[src/rtl/cpu_pkg.sv]
// cpu_pkg: shared opcode, ALU operation, state and instruction-field definitions
package cpu_pkg;
    typedef enum logic [2:0] {
        ALU_ADD, ALU_SUB, ALU_OR, ALU_AND, ALU_XOR, ALU_NOT, ALU_LD
    } alu_op_e;
    typedef enum logic [1:0] {FETCH, EXEC, HALTED} state_e;
    localparam logic [3:0] OPC_NOP  = 4'h7;
    localparam logic [3:0] OPC_JMP  = 4'h8;
    localparam logic [3:0] OPC_JC   = 4'h9;
    localparam logic [3:0] OPC_JZ   = 4'hA;
    localparam logic [3:0] OPC_ST   = 4'hB;
    localparam logic [3:0] OPC_HALT = 4'hF;
    localparam int OPC_MSB = 15;
    localparam int OPC_LSB = 12;
    localparam int SRC_BIT = 11;
    localparam int RSV_BIT = 10;
    localparam int IDX_MSB = 9;
    localparam int IDX_LSB = 8;
    localparam int IMM_MSB = 7;
    localparam int IMM_LSB = 0;
endpackage

[src/rtl/reg_file.sv]
// reg_file: general registers, one combinational read port, one synchronous write port
module reg_file #(
    parameter int NUM_REGS = 4,
    parameter int W        = 8
) (
    input  logic         clk_i,
    input  logic         rst_i,
    input  logic [1:0]   raddr_i,
    output logic [W-1:0] rdata_o,
    input  logic         we_i,
    input  logic [1:0]   waddr_i,
    input  logic [W-1:0] wdata_i
);
    logic [W-1:0] mem_q [NUM_REGS];

    assign rdata_o = mem_q[raddr_i];

    // register array with asynchronous clear to zero
    always_ff @(posedge clk_i or posedge rst_i) begin
        if (rst_i) begin
            for (int i = 0; i < NUM_REGS; i++) mem_q[i] <= '0;
        end else if (we_i) begin
            mem_q[waddr_i] <= wdata_i;
        end
    end
endmodule

[src/rtl/cpu_control.sv]
// cpu_control: fetch/execute sequencer for the 8-bit accumulator datapath
module cpu_control
    import cpu_pkg::*;
#(
    parameter int                    PC_WIDTH = 8,
    parameter int                    NUM_REGS = 4,
    parameter logic [PC_WIDTH-1:0]   RESET_PC = '0
) (
    input  logic                CLK,
    input  logic                RST,
    output logic [PC_WIDTH-1:0] OUT_PC,
    output logic                OUT_MEM_REQ,
    input  logic                IN_MEM_ACK,
    input  logic [15:0]         IN_MEM_DATA,
    output logic [7:0]          OUT_ALU_A,
    output logic [7:0]          OUT_ALU_R,
    output logic [2:0]          OUT_ALU_OP,
    input  logic [7:0]          IN_ALU_RES,
    input  logic                IN_ALU_CY,
    output logic [7:0]          OUT_ACC,
    output logic                OUT_CY,
    output logic                OUT_Z,
    output logic                OUT_HALTED
);
    state_e              state_q, state_d;
    logic [PC_WIDTH-1:0] pc_q, pc_d;
    logic [15:0]         ir_q, ir_d;
    logic [7:0]          acc_q, acc_d;
    logic                cy_q, cy_d, z_q, z_d;
    logic [3:0]          opc;
    logic [7:0]          reg_rd;
    logic                reg_we, is_alu, taken;
    logic                unused_rsvd;

    assign opc         = ir_q[OPC_MSB:OPC_LSB];
    assign unused_rsvd = ir_q[RSV_BIT];
    assign is_alu      = !opc[3] && opc != OPC_NOP;
    assign taken       = opc == OPC_JMP || (opc == OPC_JC && cy_q) || (opc == OPC_JZ && z_q);

    // request is gated by RST so it drops the moment reset is asserted
    assign OUT_MEM_REQ = state_q == FETCH && !RST;
    assign OUT_HALTED  = state_q == HALTED;
    assign OUT_PC      = pc_q;
    assign OUT_ALU_A   = acc_q;
    assign OUT_ALU_OP  = ir_q[14:12];
    assign OUT_ALU_R   = ir_q[SRC_BIT] ? reg_rd : ir_q[IMM_MSB:IMM_LSB];
    assign OUT_ACC     = acc_q;
    assign OUT_CY      = cy_q;
    assign OUT_Z       = z_q;

    reg_file #(.NUM_REGS(NUM_REGS), .W(8)) u_reg_file (
        .clk_i  (CLK),
        .rst_i  (RST),
        .raddr_i(ir_q[IDX_MSB:IDX_LSB]),
        .rdata_o(reg_rd),
        .we_i   (reg_we),
        .waddr_i(ir_q[IDX_MSB:IDX_LSB]),
        .wdata_i(acc_q)
    );

    // next state: latch the instruction on ack, commit all EXEC effects in one cycle
    always_comb begin
        state_d = state_q;
        pc_d    = pc_q;
        ir_d    = ir_q;
        acc_d   = acc_q;
        cy_d    = cy_q;
        z_d     = z_q;
        reg_we  = 1'b0;
        case (state_q)
            FETCH: begin
                if (IN_MEM_ACK) begin
                    ir_d    = IN_MEM_DATA;
                    state_d = EXEC;
                end
            end
            EXEC: begin
                state_d = opc == OPC_HALT ? HALTED : FETCH;
                pc_d    = opc == OPC_HALT ? pc_q : taken ? ir_q[PC_WIDTH-1:0] : pc_q + 1'b1;
                reg_we  = opc == OPC_ST;
                if (is_alu) begin
                    acc_d = IN_ALU_RES;
                    cy_d  = IN_ALU_CY;
                    z_d   = IN_ALU_RES == 8'h00;
                end
            end
            default: ;
        endcase
    end

    // architectural state with asynchronous clear
    always_ff @(posedge CLK or posedge RST) begin
        if (RST) begin
            state_q <= FETCH;
            pc_q    <= RESET_PC;
            ir_q    <= '0;
            acc_q   <= '0;
            cy_q    <= 1'b0;
            z_q     <= 1'b0;
        end else begin
            state_q <= state_d;
            pc_q    <= pc_d;
            ir_q    <= ir_d;
            acc_q   <= acc_d;
            cy_q    <= cy_d;
            z_q     <= z_d;
        end
    end
endmodule
[config.mk]
export PLATFORM = asap7
export DESIGN_NAME = cpu_control
export DESIGN_NICKNAME = d
export VERILOG_FILES = /design/src/rtl/cpu_pkg.sv /design/src/rtl/reg_file.sv /design/src/rtl/cpu_control.sv
export SDC_FILE = /design/constraint.sdc
export NUM_CORES = 1
export LEC_CHECK = 0
export BUFFER_PORTS_ARGS = -buffer_cell BUFx4_ASAP7_75t_R
export CAP_MARGIN = 10
export CORE_ASPECT_RATIO = 1.2
export CORE_MARGIN = 2
export CORE_UTILIZATION = 40
export CORNER = TC
export CTS_BUF_LIST = BUFx16f_ASAP7_75t_R
export CTS_CLUSTER_SIZE = 14
export DETAILED_ROUTE_END_ITERATION = 7
export PLACE_DENSITY = 0.59
export RECOVER_POWER = 100
export SLEW_MARGIN = 20
export SYNTH_ARGS = -nofsm -noshare
export SYNTH_HDL_FRONTEND = slang
export SYNTH_HIERARCHICAL = 1
export SYNTH_MINIMUM_KEEP_SIZE = 0
export SYNTH_SLANG_ARGS = --single-unit
[constraint.sdc]
# times in ps, capacitances in fF
create_clock -name CLK -period 870 [get_ports CLK]
set_input_delay 174 -clock CLK [delete_from_list [all_inputs] [get_ports CLK]]
set_output_delay 174 -clock CLK [all_outputs]
set_load 1 [all_outputs]
* After elaboration in Yosys (flattened, before gate mapping)
Index checks and enable logic that the tools add are counted.
** Word-level totals
- Output and inout bits :: 39
- Bits in registers :: 68
- Word-level logic and storage cells :: 52
- Input port bits :: 28
** Cells by class
- Bitwise gates (word level) :: 2
- Reduce and logical (&&, ||, !) cells :: 16
- $add $sub $neg :: 1
- Equality and inequality tests :: 9
- Multiplexer cells :: 12
- $lt $le $gt $ge :: 2
** Operator list (count)
- $mux W8 :: 5
- $bwmux W32 :: 1
- $eq A4 B4 Y1 const B :: 5
- $bmux W8 S2 :: 1
- $demux W8 S2 :: 1
- $add A8 B1 Y8 const B :: 1
- $logic_not A8 Y1 :: 1
- $reduce_and A2 Y1 :: 4
- $logic_and A1 B1 Y1 :: 5
- $mux W2 :: 2
- $ne A4 B3 Y1 const B :: 1
- $pmux W2 S2 :: 1
- $ge A3 B3 Y1 const B :: 1
- $lt A3 B1 Y1 const B :: 1
- $not A2 Y3 :: 1
- $eq A2 B1 Y1 const B :: 1
- $eq A2 B2 Y1 const B :: 1
- $logic_not A1 Y1 :: 2
- $logic_not A2 Y1 :: 1
- $logic_or A1 B1 Y1 :: 2
- $ne A2 B2 Y1 const B :: 1
- $reduce_bool A2 Y1 :: 1
- $mux W1 :: 1
- $not A1 Y1 :: 1

* Depth between registers and ports, before layout
Gate-level depths: netlist of the first run.
- Word-level depth :: 6
- Depth in mapped cells :: 7
- Mapped depth without buffers :: 6

* By module
Netlist of the first run, hierarchy kept.
** By module, submodules not included
- cpu_control :: cells an instance 214, seq. area each 13.268 µm², times used 1, area each 29.116 µm²
- reg_file :: cells an instance 182, seq. area each 12.131 µm², times used 1, area each 26.273 µm²

* Worst setup path before layout of the first run
OpenSTA, ideal clock, no wires.
- Path type :: input port to output port
- Start point :: input port RST
- End point :: output port OUT_MEM_REQ
- Cell stages on the path :: 2
- Data required time :: 696.0 ps
- Path slack :: 370.0 ps
- Arrival time :: 326.0 ps
- Path buffers :: 0
- Cell sequence :: INVx1 AND3x1
** On the way
- Word-level cells in the longest chain between the ends :: 2
** RTL lines
- from (decl) :: RTL line cpu_control.sv:10 : input logic RST,
- $logic_not A1 Y1 (no source line)
- $logic_and A1 B1 Y1 :: RTL line cpu_control.sv:41 : assign OUT_MEM_REQ = state_q == FETCH && !RST;
- to (decl) :: RTL line cpu_control.sv:12 : output logic OUT_MEM_REQ,
Every way passes these cells.

* Worst setup path in the final report of the first run
- Start point :: register ir_q[8]
- End point :: output port OUT_ALU_R[0]
** On the way
- Word-level cells in the longest chain between the ends :: 5
** RTL lines
- from (decl) :: RTL line cpu_control.sv:27 : logic [15:0] ir_q, ir_d;
- from (signal assigned) :: RTL line cpu_control.sv:103 : ir_q <= ir_d;
- $not A2 Y3 (not written as such) :: RTL line reg_file.sv:16 : assign rdata_o = mem_q[raddr_i];
- $bmux W8 S2 :: RTL line reg_file.sv:16
- $mux W8 (not written as such) (2 in a row) :: RTL line reg_file.sv:16
- via reg_rd[0] :: RTL line cpu_control.sv:31 : logic [7:0] reg_rd;
- $mux W8 :: RTL line cpu_control.sv:46 : assign OUT_ALU_R = ir_q[SRC_BIT] ? reg_rd : ir_q[IMM_MSB:IMM_LSB];
- to (decl) :: RTL line cpu_control.sv:16 : output logic [7:0] OUT_ALU_R,
The timed path passes the listed nets, and every way through them passes these cells. The select of a mux whose other input is x is not followed.

==> flow_summary.toml, run 1 <==
[run_status]
status = "finished, final reports clean"

[power]
ir_drop_mv = 1.38
p_per_area_nw_per_um2 = 2670
leakage_uw = 0.0625

[sta]
finalMaxSlewViolations = 0
min_period_over_period_pct = 66.5
fin_tns_setup_ps = 0
worst-slew-pin-transition_ps = 190
final-hold-violation-count = 0
fin_crit_ps = 579
timing.fmax_ghz = 1.73
fin_worst_skew_ps = 4.00
setup_viol_count_final = 0
rsz0062_at_grt = "false"
slew_headroom_pct = 40.6

[cts]
cts_inserted_buffers = 9
cts_tree = "done"
cts_resized = 0
clk_latency_ps = 48
cts-root-buf = "BUFx16f"
cts-htree-levels = 3
clk_pin_slew_ps = 10
clockBufferDepth = 2
cts_hold_buf = 0
cts_setup_buffers = 0
clock-sinks = 67

[finish]
final_cells = 609
fin_nets = 538
num_antenna_cells = 0
nFillCells = 749
drive_gt1_share_pct = 34.2
multiInputGateArea_um2 = 23.8
syn_to_final_growth_pct = 22.7
regArea_um2 = 25.4
design_area_um2 = 68.0

[synth]
synth_cells = 396
ys.flop_type = "DFFASRHQNx1"
syn-cell-area_um2 = 55.4
async_flop_share_pct = 100
yosysUniqueCellTypes = 37
netlist_top_cells_area = "DFFASRHQNx1 46%, OA21x2 9.9%, AO21x1 5.8%, NAND2x1 5.8%, INVx1 4.4%"
ys_ff_latch = 67
yosys_warnings = 33
yosysTopAreaCellShare_pct = 45.9
synth_area_per_cell_um2 = 0.140
synth_top_area_cell = "DFFASRHQNx1"
ys_seq_area_share_pct = 45.9

[placement]
dp.cells = 593
io_buffers = 65
dpl-instance-area_um2 = 65.0
gp_congestion = 0.536
hpwl_um = 887

[setup_path]
cp_max_fo = 36
start_kind = "register"
crit_type = "register to primary output"
end_kind = "primary output"
required_ps = 696
cp.arrival_ps = 405

[global_route]
grt_overflow = 0
use_m3_pct = 12.0
use_m2_pct = 13.2
grt_pass1_vias = 3624
grt_pass1_wl_um = 1910
grt_use_m4_pct = 1.95
grt.total_usage_pct = 6.00
grt_busiest_layer = "M2"
grt_max_degree = 45

[detailed_routing]
remaining_drc_errors = 0
num_vias = 3912
drt_first_iter_violations = 73
wirelength_um = 1210
routedWlPerCell_um = 1.99
ant_nets = 0
viasPerCell = 6.42
drtPass1Iterations = 2

[floorplan]
rows = 47
die-area_um2 = 249
die_h_um = 16.9
start_util_pct = 41.0
num_io_pins = 67
core_area_um2 = 135
die_x_um = 14.7

[worst_hold_path]
holdCritPathClass = "register to register"

[job]
cap_violations = 0
-- per-layer routing --
metal	wire, um	part of all wire (%)	vias up
M7	0	0	-
M6	0	0	0
M5	70	5.8	2
M4	101	8.3	57
M3	600	49	212
M2	442	36	2166
M1	-	-	1475
-- state kept, by name, indices dropped and copies added, names as in the netlist --
name              cells
OUT_ACC               8
OUT_CY                1
state_q               2
ir_q                 15
u_reg_file/mem_q     32
OUT_Z                 1
OUT_PC                8
-- where the power goes --
part	switching, uW	internal (uW)
Clock	43.7	74.1
Combinational	4.73	2.87
Sequential	0.00124	56.2
-- area by class of cell --
class | count | share of cell area [%]
sequential | 67 | 37.4
multi-input combinational | 235 | 35.0
timing repair buffer | 69 | 10.2
tie | 67 | 4.31
clock buffer | 9 | 4.25
tap | 94 | 4.03
inverter | 61 | 3.99
clock inverter | 7 | 0.815
-- logic make-up (layout without fill, tap and decap cells) --
family          count (synthesis)  after routing  share of synthesized area (%)
compound gates                134            134                           25.4
buf+inv                        92            146                           10.3
flops                          67             67                           45.9
other cells                     2             67                          0.158
simple gates                  101            101                           18.3
-- critical path: stages (launching register included) --
cell         delay (ps)
DFFASRHQNx1          62
INVx1                13
BUFx2                67
INVx1                56
OA211x2              58
AO21x1               27
NAND2x1              16
OAI21x1              15
BUFx4                31
-- through the flow --
stage / total power, uW / hold WS (ps) / setup WS [ps] / util, %
floorplan: 60.8 / 58.2 / 370 / -
CTS: 183 / 60.0 / 340 / 50.7
detailed placement: 64.9 / 60.2 / 390 / 48.2
finish: 182 / 59.3 / 292 / 50.3
global route: 187 / 61.3 / 274 / 50.3
global placement: 64.9 / 59.6 / 390 / 48.2
-- path summary, 6_finish.rpt --
kind,slack (ps),from,end,cells past startpoint
worst max register to register,473,state_q[0],u_reg_file/mem_q[16],5
worst min register to register,59,u_reg_file/mem_q[16],u_reg_file/mem_q[16],1
worst max-delay path,292,ir_q[8],OUT_ALU_R[0],8
worst min-delay path,59,u_reg_file/mem_q[16],u_reg_file/mem_q[16],1
max in group asynchronous,642,RST,OUT_ACC[0],3
min in group asynchronous,180,RST,u_reg_file/mem_q[5],3
-- placed cells by master (no fill, tap or decap), types with 2 or more instances in the layout --
cell type     n
OA21x2       54
OA211x2      12
INVx1        58
DFFASRHQNx1  67
OR4x1         9
AOI21x1      18
BUFx2         4
AO21x1       37
OR5x1         2
AND3x1        8
NOR2x1       13
NAND3x1       3
TIEHIx1      67
AND4x2        8
INVx2         5
AOI211x1      2
AND2x2       10
INVx5         2
INVx3         2
NAND2x1      38
BUFx16f       9
BUFx4        65
OR3x1         4
OAI21x1       7
-- synth_stat cells, types with 2 or more instances --
cell type	count
AND3x1	7
AND2x2	10
TIEHIx1	2
INVx1	56
OR4x1	9
OA211x2	12
NAND2x1	37
NAND3x2	2
DFFASRHQNx1	67
AND4x2	8
AOI211x1	2
OA21x2	54
BUFx6f	6
AOI21x1	18
INVx2	5
AO21x1	37
BUFx3	5
NOR2x1	12
OR5x1	2
BUFx2	19
OAI21x1	7
OR3x1	4
Note: power is estimated with default switching activity, not from simulation.
==> run 2: changes to the inputs <==
ABC_AREA = 1   (was default)
clock period = 580 ps   (was 870 ps; I/O delays follow)
==> flow_summary.toml, run 2 <==
[synth]
yosysUniqueCellTypes = 32
async_flop_share_pct = 100
synth_top_area_cell = "DFFASRHQNx1"
netlist_top_cells_area = "DFFASRHQNx1 40%, OAI21x1 15%, NOR2x1 11%, INVx1 4.9%, NAND2x1 4.0%"
synth_common_cells = "80 x OAI21x1, 78 x NOR2x1, 70 x INVx1"
ys_ff_latch = 67
yosysTopAreaCellShare_pct = 40.4
synth_cells = 464
yosys_warnings = 33
synth_most_common_cell = "OAI21x1"
synth_area_per_cell_um2 = 0.136
ys_seq_area_share_pct = 40.4
syn-cell-area_um2 = 62.9
ys.flop_type = "DFFASRHQNx1"

[finish]
final_cells = 687
drive_gt1_share_pct = 21.0
largest_reg_flops = 32
regMostFlops = "u_reg_file/mem_q"
top_regs = "u_reg_file/mem_q x32, ir_q x15"
syn_to_final_growth_pct = 20.3
design_area_um2 = 75.7
fin_nets = 610
final_cell_mix = "80 x NOR2x1, 80 x OAI21x1, 76 x INVx1, 67 x DFFASRHQNx1, 67 x TIEHIx1"
num_antenna_cells = 0

[floorplan]
num_io_pins = 67
rows = 50
core_area_um2 = 154
die-area_um2 = 274
start_util_pct = 40.9
die_x_um = 15.4
die_h_um = 17.7

[cts]
cts_resized = 0
cts_inserted_buffers = 9
clock-sinks = 67
cts_hold_buf = 0
cts_tree = "done"
cts_setup_buffers = 0
clk_latency_ps = 48
cts-root-buf = "BUFx16f"
clk_pin_slew_ps = 10
clockBufferDepth = 2
cts-htree-levels = 3

[job]
cap_violations = 0

[setup_path]
cp_max_fo = 22
required_ps = 464
slowest_stage = "BUFx2"
path_cells = "INVx2 -> BUFx2 -> OAI21x1 -> NOR2x1 -> NOR2x1 -> OA21x2 -> BUFx4"
cp.arrival_ps = 380
end_kind = "primary output"
slowest_delay_ps = 88
crit_path_frequent_cell = "NOR2x1"
start_kind = "register"
crit_type = "register to primary output"

[power]
p_per_area_nw_per_um2 = 11200
leakage_uw = 0.0516
total_power_uw = 849
ir_drop_mv = 2.53

[placement]
gp_congestion = 0.537
dp.cells = 671
place_ws_ps = 178
dpl-instance-area_um2 = 73.1
io_buffers = 65
hpwl_um = 989

[detailed_routing]
wirelength_um = 1290
wl_m3_um = 646
route.m4.wl_um = 89
drt_first_iter_violations = 85
remaining_drc_errors = 0
viasPerCell = 5.93
ant_nets = 0
drtPass1Iterations = 4
drt-m2-wl_um = 503
num_vias = 4073
routedWlPerCell_um = 1.88
top_layer_used = "M5"

[sta]
setup_ws_ps = 83.6
slew_headroom_pct = 18.2
min_period_over_period_pct = 85.6
timing.fmax_ghz = 2.01
setup_viol_count_final = 0
rsz0062_at_grt = "false"
finalMaxSlewViolations = 0
fin_tns_setup_ps = 0
final-hold-violation-count = 0
fin_crit_ps = 496
worst-slew-pin-transition_ps = 262
fin_worst_skew_ps = 3.62

[run_status]
status = "finished, final reports clean"

[global_route]
grt_pass1_vias = 3943
grt_overflow = 0
grt.total_usage_pct = 5.93
grt_pass1_wl_um = 2080
grt_max_degree = 36

[worst_hold_path]
holdCritPathClass = "register to register"
-- run 2: cell types whose count changed in the layout (fill, tap and decap cells not counted), sizes merged, moves of 9 or more --
cell / before / now
NOR2: 13 / 81
INV: 68 / 90
OA21: 54 / 9
AND2: 10 / 1
AO21: 37 / 28
OA211: 12 / 0
OAI21: 7 / 80
NAND3: 3 / 17
-- run 2: worst paths after layout --
check | startpoint | end | slack, ps | cells past startpoint
max in group asynchronous | RST | OUT_ACC[6] | 401 | 3
worst min-delay path | u_reg_file/mem_q[1] | u_reg_file/mem_q[1] | 71 | 3
min in group asynchronous | RST | u_reg_file/mem_q[10] | 122 | 3
worst max-delay path | ir_q[8] | OUT_ALU_R[6] | 84 | 7
worst min register to register | u_reg_file/mem_q[1] | u_reg_file/mem_q[1] | 71 | 3
worst max register to register | ir_q[8] | u_reg_file/mem_q[14] | 168 | 6
-- run 2: cells by family (layout without fill, tap and decap cells) --
| kind of cell | Yosys count | in the layout | synth area share, % |
|---|---|---|---|
| simple gates | 151 | 151 | 25.4 |
| compound gates | 129 | 129 | 22.5 |
| buf+inv | 114 | 172 | 11.4 |
| flops | 67 | 67 | 40.4 |
| other cells | 2 | 67 | 0.139 |
| xor+xnor | 1 | 1 | 0.255 |
-- run 2: area by class of cell --
| cell class | instances | area [um2] |
|---|---|---|
| fillers | 835 | 78.1 |
| multi-input cells | 281 | 30.0 |
| flip-flops and latches | 67 | 25.4 |
| repair buffers | 73 | 7.25 |
| inverters | 83 | 3.99 |
| tie cells | 67 | 2.93 |
| well taps | 100 | 2.92 |
| clock buffers | 9 | 2.89 |
| clock inverters | 7 | 0.365 |
-- run 2: where the power goes --
part | switching [uW] | internal (uW)
clock | 60.0 | 109
sequential | 55.6 | 185
combinational | 258 | 182
-- run 2: critical path: cells and delay by family (launching register included) --
kind	cells	cell delay, ps
compound gates	2	48
flops	1	65
simple gates	2	34
buf+inv	3	174
-- run 2: per-stage QoR --
step / hold WS, ps / util, %
global route: 73.5 / 49.2
finish: 70.7 / 49.2
CTS: 71.0 / 49.7
floorplan: 68.5 / -
detailed placement: 70.9 / 47.5
global placement: 70.1 / 47.3
-- run 2: routing by layer --
metal / vias to the layer above / GRT usage (%)
M1: 1604 / -
M4: 47 / 2.12
M5: 0 / 2.57
M3: 162 / 11.9
M2: 2260 / 12.4
M6: 0 / 0
M7: - / 0
==> run 3: changes to the inputs <==
ABC_AREA = default   (was 1)
PLACE_DENSITY = 0.61   (was 0.59)
clock period = 450 ps   (was 580 ps; I/O delays follow)
==> flow_summary.toml, run 3 (synthesis results as in run 1) <==
[setup_path]
start_kind = "register"
crit_type = "register to primary output"
r2r-start = "ir_q[14]"
r2r-end = "u_reg_file/mem_q[8]"
ff2ff_path_depth = 6
r2r_slack_ps = 63
critPathCapture = "OUT_ALU_R[1]"
cp.arrival_ps = 339
cp_max_fo = 19
required_ps = 360
critPathLaunch = "ir_q[9]"
end_kind = "primary output"

[sta]
worst-slew-pin-transition_ps = 168
slew_headroom_pct = 47.5
fin_worst_skew_ps = 3.74
timing.fmax_ghz = 2.33
rsz0062_at_grt = "false"
setup_viol_count_final = 0
finalMaxSlewViolations = 0
final-hold-violation-count = 0
min_period_over_period_pct = 95.3
fin_tns_setup_ps = 0
fin_crit_ps = 429
holdWs_ps = 59.7

[power]
ir_drop_mv = 2.41
switching_share_pct = 25.5
p_per_area_nw_per_um2 = 4990
clkPwrFrac_pct = 63.8
combPwrFrac_pct = 4.3
internal_power_uw = 254
leakage_uw = 0.0634
pwr-share-seq_pct = 31.9
p_sw_uw = 86.7

[global_route]
grt_pass1_vias = 3640
grt_max_degree = 36
grt_pass1_wl_um = 1940
grt.total_usage_pct = 6.10
grt_overflow = 0

[floorplan]
core_area_um2 = 135
die-area_um2 = 249
rows = 47
start_util_pct = 41.0
die_h_um = 16.9
die_x_um = 14.7
num_io_pins = 67

[run_status]
status = "finished, final reports clean"

[detailed_routing]
top_layer_used = "M5"
drt-m2-wl_um = 460
drtPass1Iterations = 3
drt_first_iter_violations = 77
ant_nets = 0
wl_m3_um = 620
remaining_drc_errors = 0
num_vias = 3946
routedWlPerCell_um = 2.02
viasPerCell = 6.44
route.m4.wl_um = 92
wirelength_um = 1240

[placement]
io_buffers = 65
hpwl_um = 903
gp_congestion = 0.534

[cts]
cts-htree-levels = 3
clockBufferDepth = 2
clk_pin_slew_ps = 11
cts_tree = "done"
cts_setup_buffers = 0
cts_hold_buf = 0
cts_resized = 0
clock-sinks = 67
cts-root-buf = "BUFx16f"
clk_latency_ps = 47
cts_inserted_buffers = 9

[finish]
largest_reg_flops = 32
num_antenna_cells = 0
top_regs = "u_reg_file/mem_q x32, ir_q x15"
final_cell_mix = "67 x DFFASRHQNx1, 67 x TIEHIx1, 65 x BUFx4, 57 x INVx1, 54 x OA21x2"
syn_to_final_growth_pct = 23.2
regMostFlops = "u_reg_file/mem_q"
fin_nets = 543
drive_gt1_share_pct = 34.9

[worst_hold_path]
holdCritPathClass = "register to register"

[job]
cap_violations = 0
==> run 3: cell types whose count changed in the layout (fill, tap and decap cells not counted), moves of 8 or more <==
cell     before  now
AO21x1       28   37
OA211x2       0   12
AND4x2        0    8
NAND3x1      14    3
OAI21x1      80    7
NOR2x1       80   13
OA21x2        9   54
INVx1        76   57
AND2x2        1   10
NAND2x2      11    0
==> run 3: worst min-delay path by stage <==
stage	from	end	slack, ps	cells past startpoint
after global routing	u_reg_file/mem_q[23]	u_reg_file/mem_q[23]	62	1
after CTS	u_reg_file/mem_q[18]	u_reg_file/mem_q[18]	60	1
after floorplan	OUT_PC[7]	OUT_PC[7]	58	1
after detailed placement	u_reg_file/mem_q[18]	u_reg_file/mem_q[18]	60	1
after global placement	u_reg_file/mem_q[18]	u_reg_file/mem_q[18]	60	1
final	u_reg_file/mem_q[18]	u_reg_file/mem_q[18]	60	1
==> run 3: power by group through the flow <==
stage / logic, uW / registers, uW / clock network, uW
final: 14.6 / 109 / 217
after detailed placement: 14.7 / 111 / 0
after floorplan: 6.85 / 111 / 0
after global routing: 15.7 / 109 / 228
after global placement: 14.7 / 111 / 0
after CTS: 14.8 / 109 / 220
==> run 3: critical path: stages, from the launching register on <==
cell	delay, ps
DFFASRHQNx1	66
INVx2	47
BUFx2	50
NAND2x1	12
OA211x2	36
AO21x1	26
AO21x1	23
BUFx4	27
==> run 3: final cells by class <==
cell class	count	area, um2
fill	735	66.7
sequential	67	25.4
multi-input combinational	235	23.8
timing repair buffer	74	7.41
tie	67	2.93
clock buffer	9	2.89
inverter	61	2.74
tap	94	2.74
clock inverter	6	0.335
==> run 3: per-layer routing <==
metal / track usage (%) / vias up
M1: - / 1484
M2: 13.4 / 2240
M3: 12.3 / 167
M4: 1.82 / 55
M5: 2.18 / 0
M6: 0 / 0
M7: 0 / -
==> run 3: through the flow <==
step	utilization, %	std cells	power (uW)	setup slack (ps)	area [um2]
finish	50.6	613	341	21.0	68.2
global route	50.6	613	352	8.88	68.2
CTS	50.9	613	343	25.0	68.7
detailed placement	48.5	598	125	77.6	65.5
global placement	48.5	598	125	79.9	65.5
floorplan	-	461	118	118	58.2
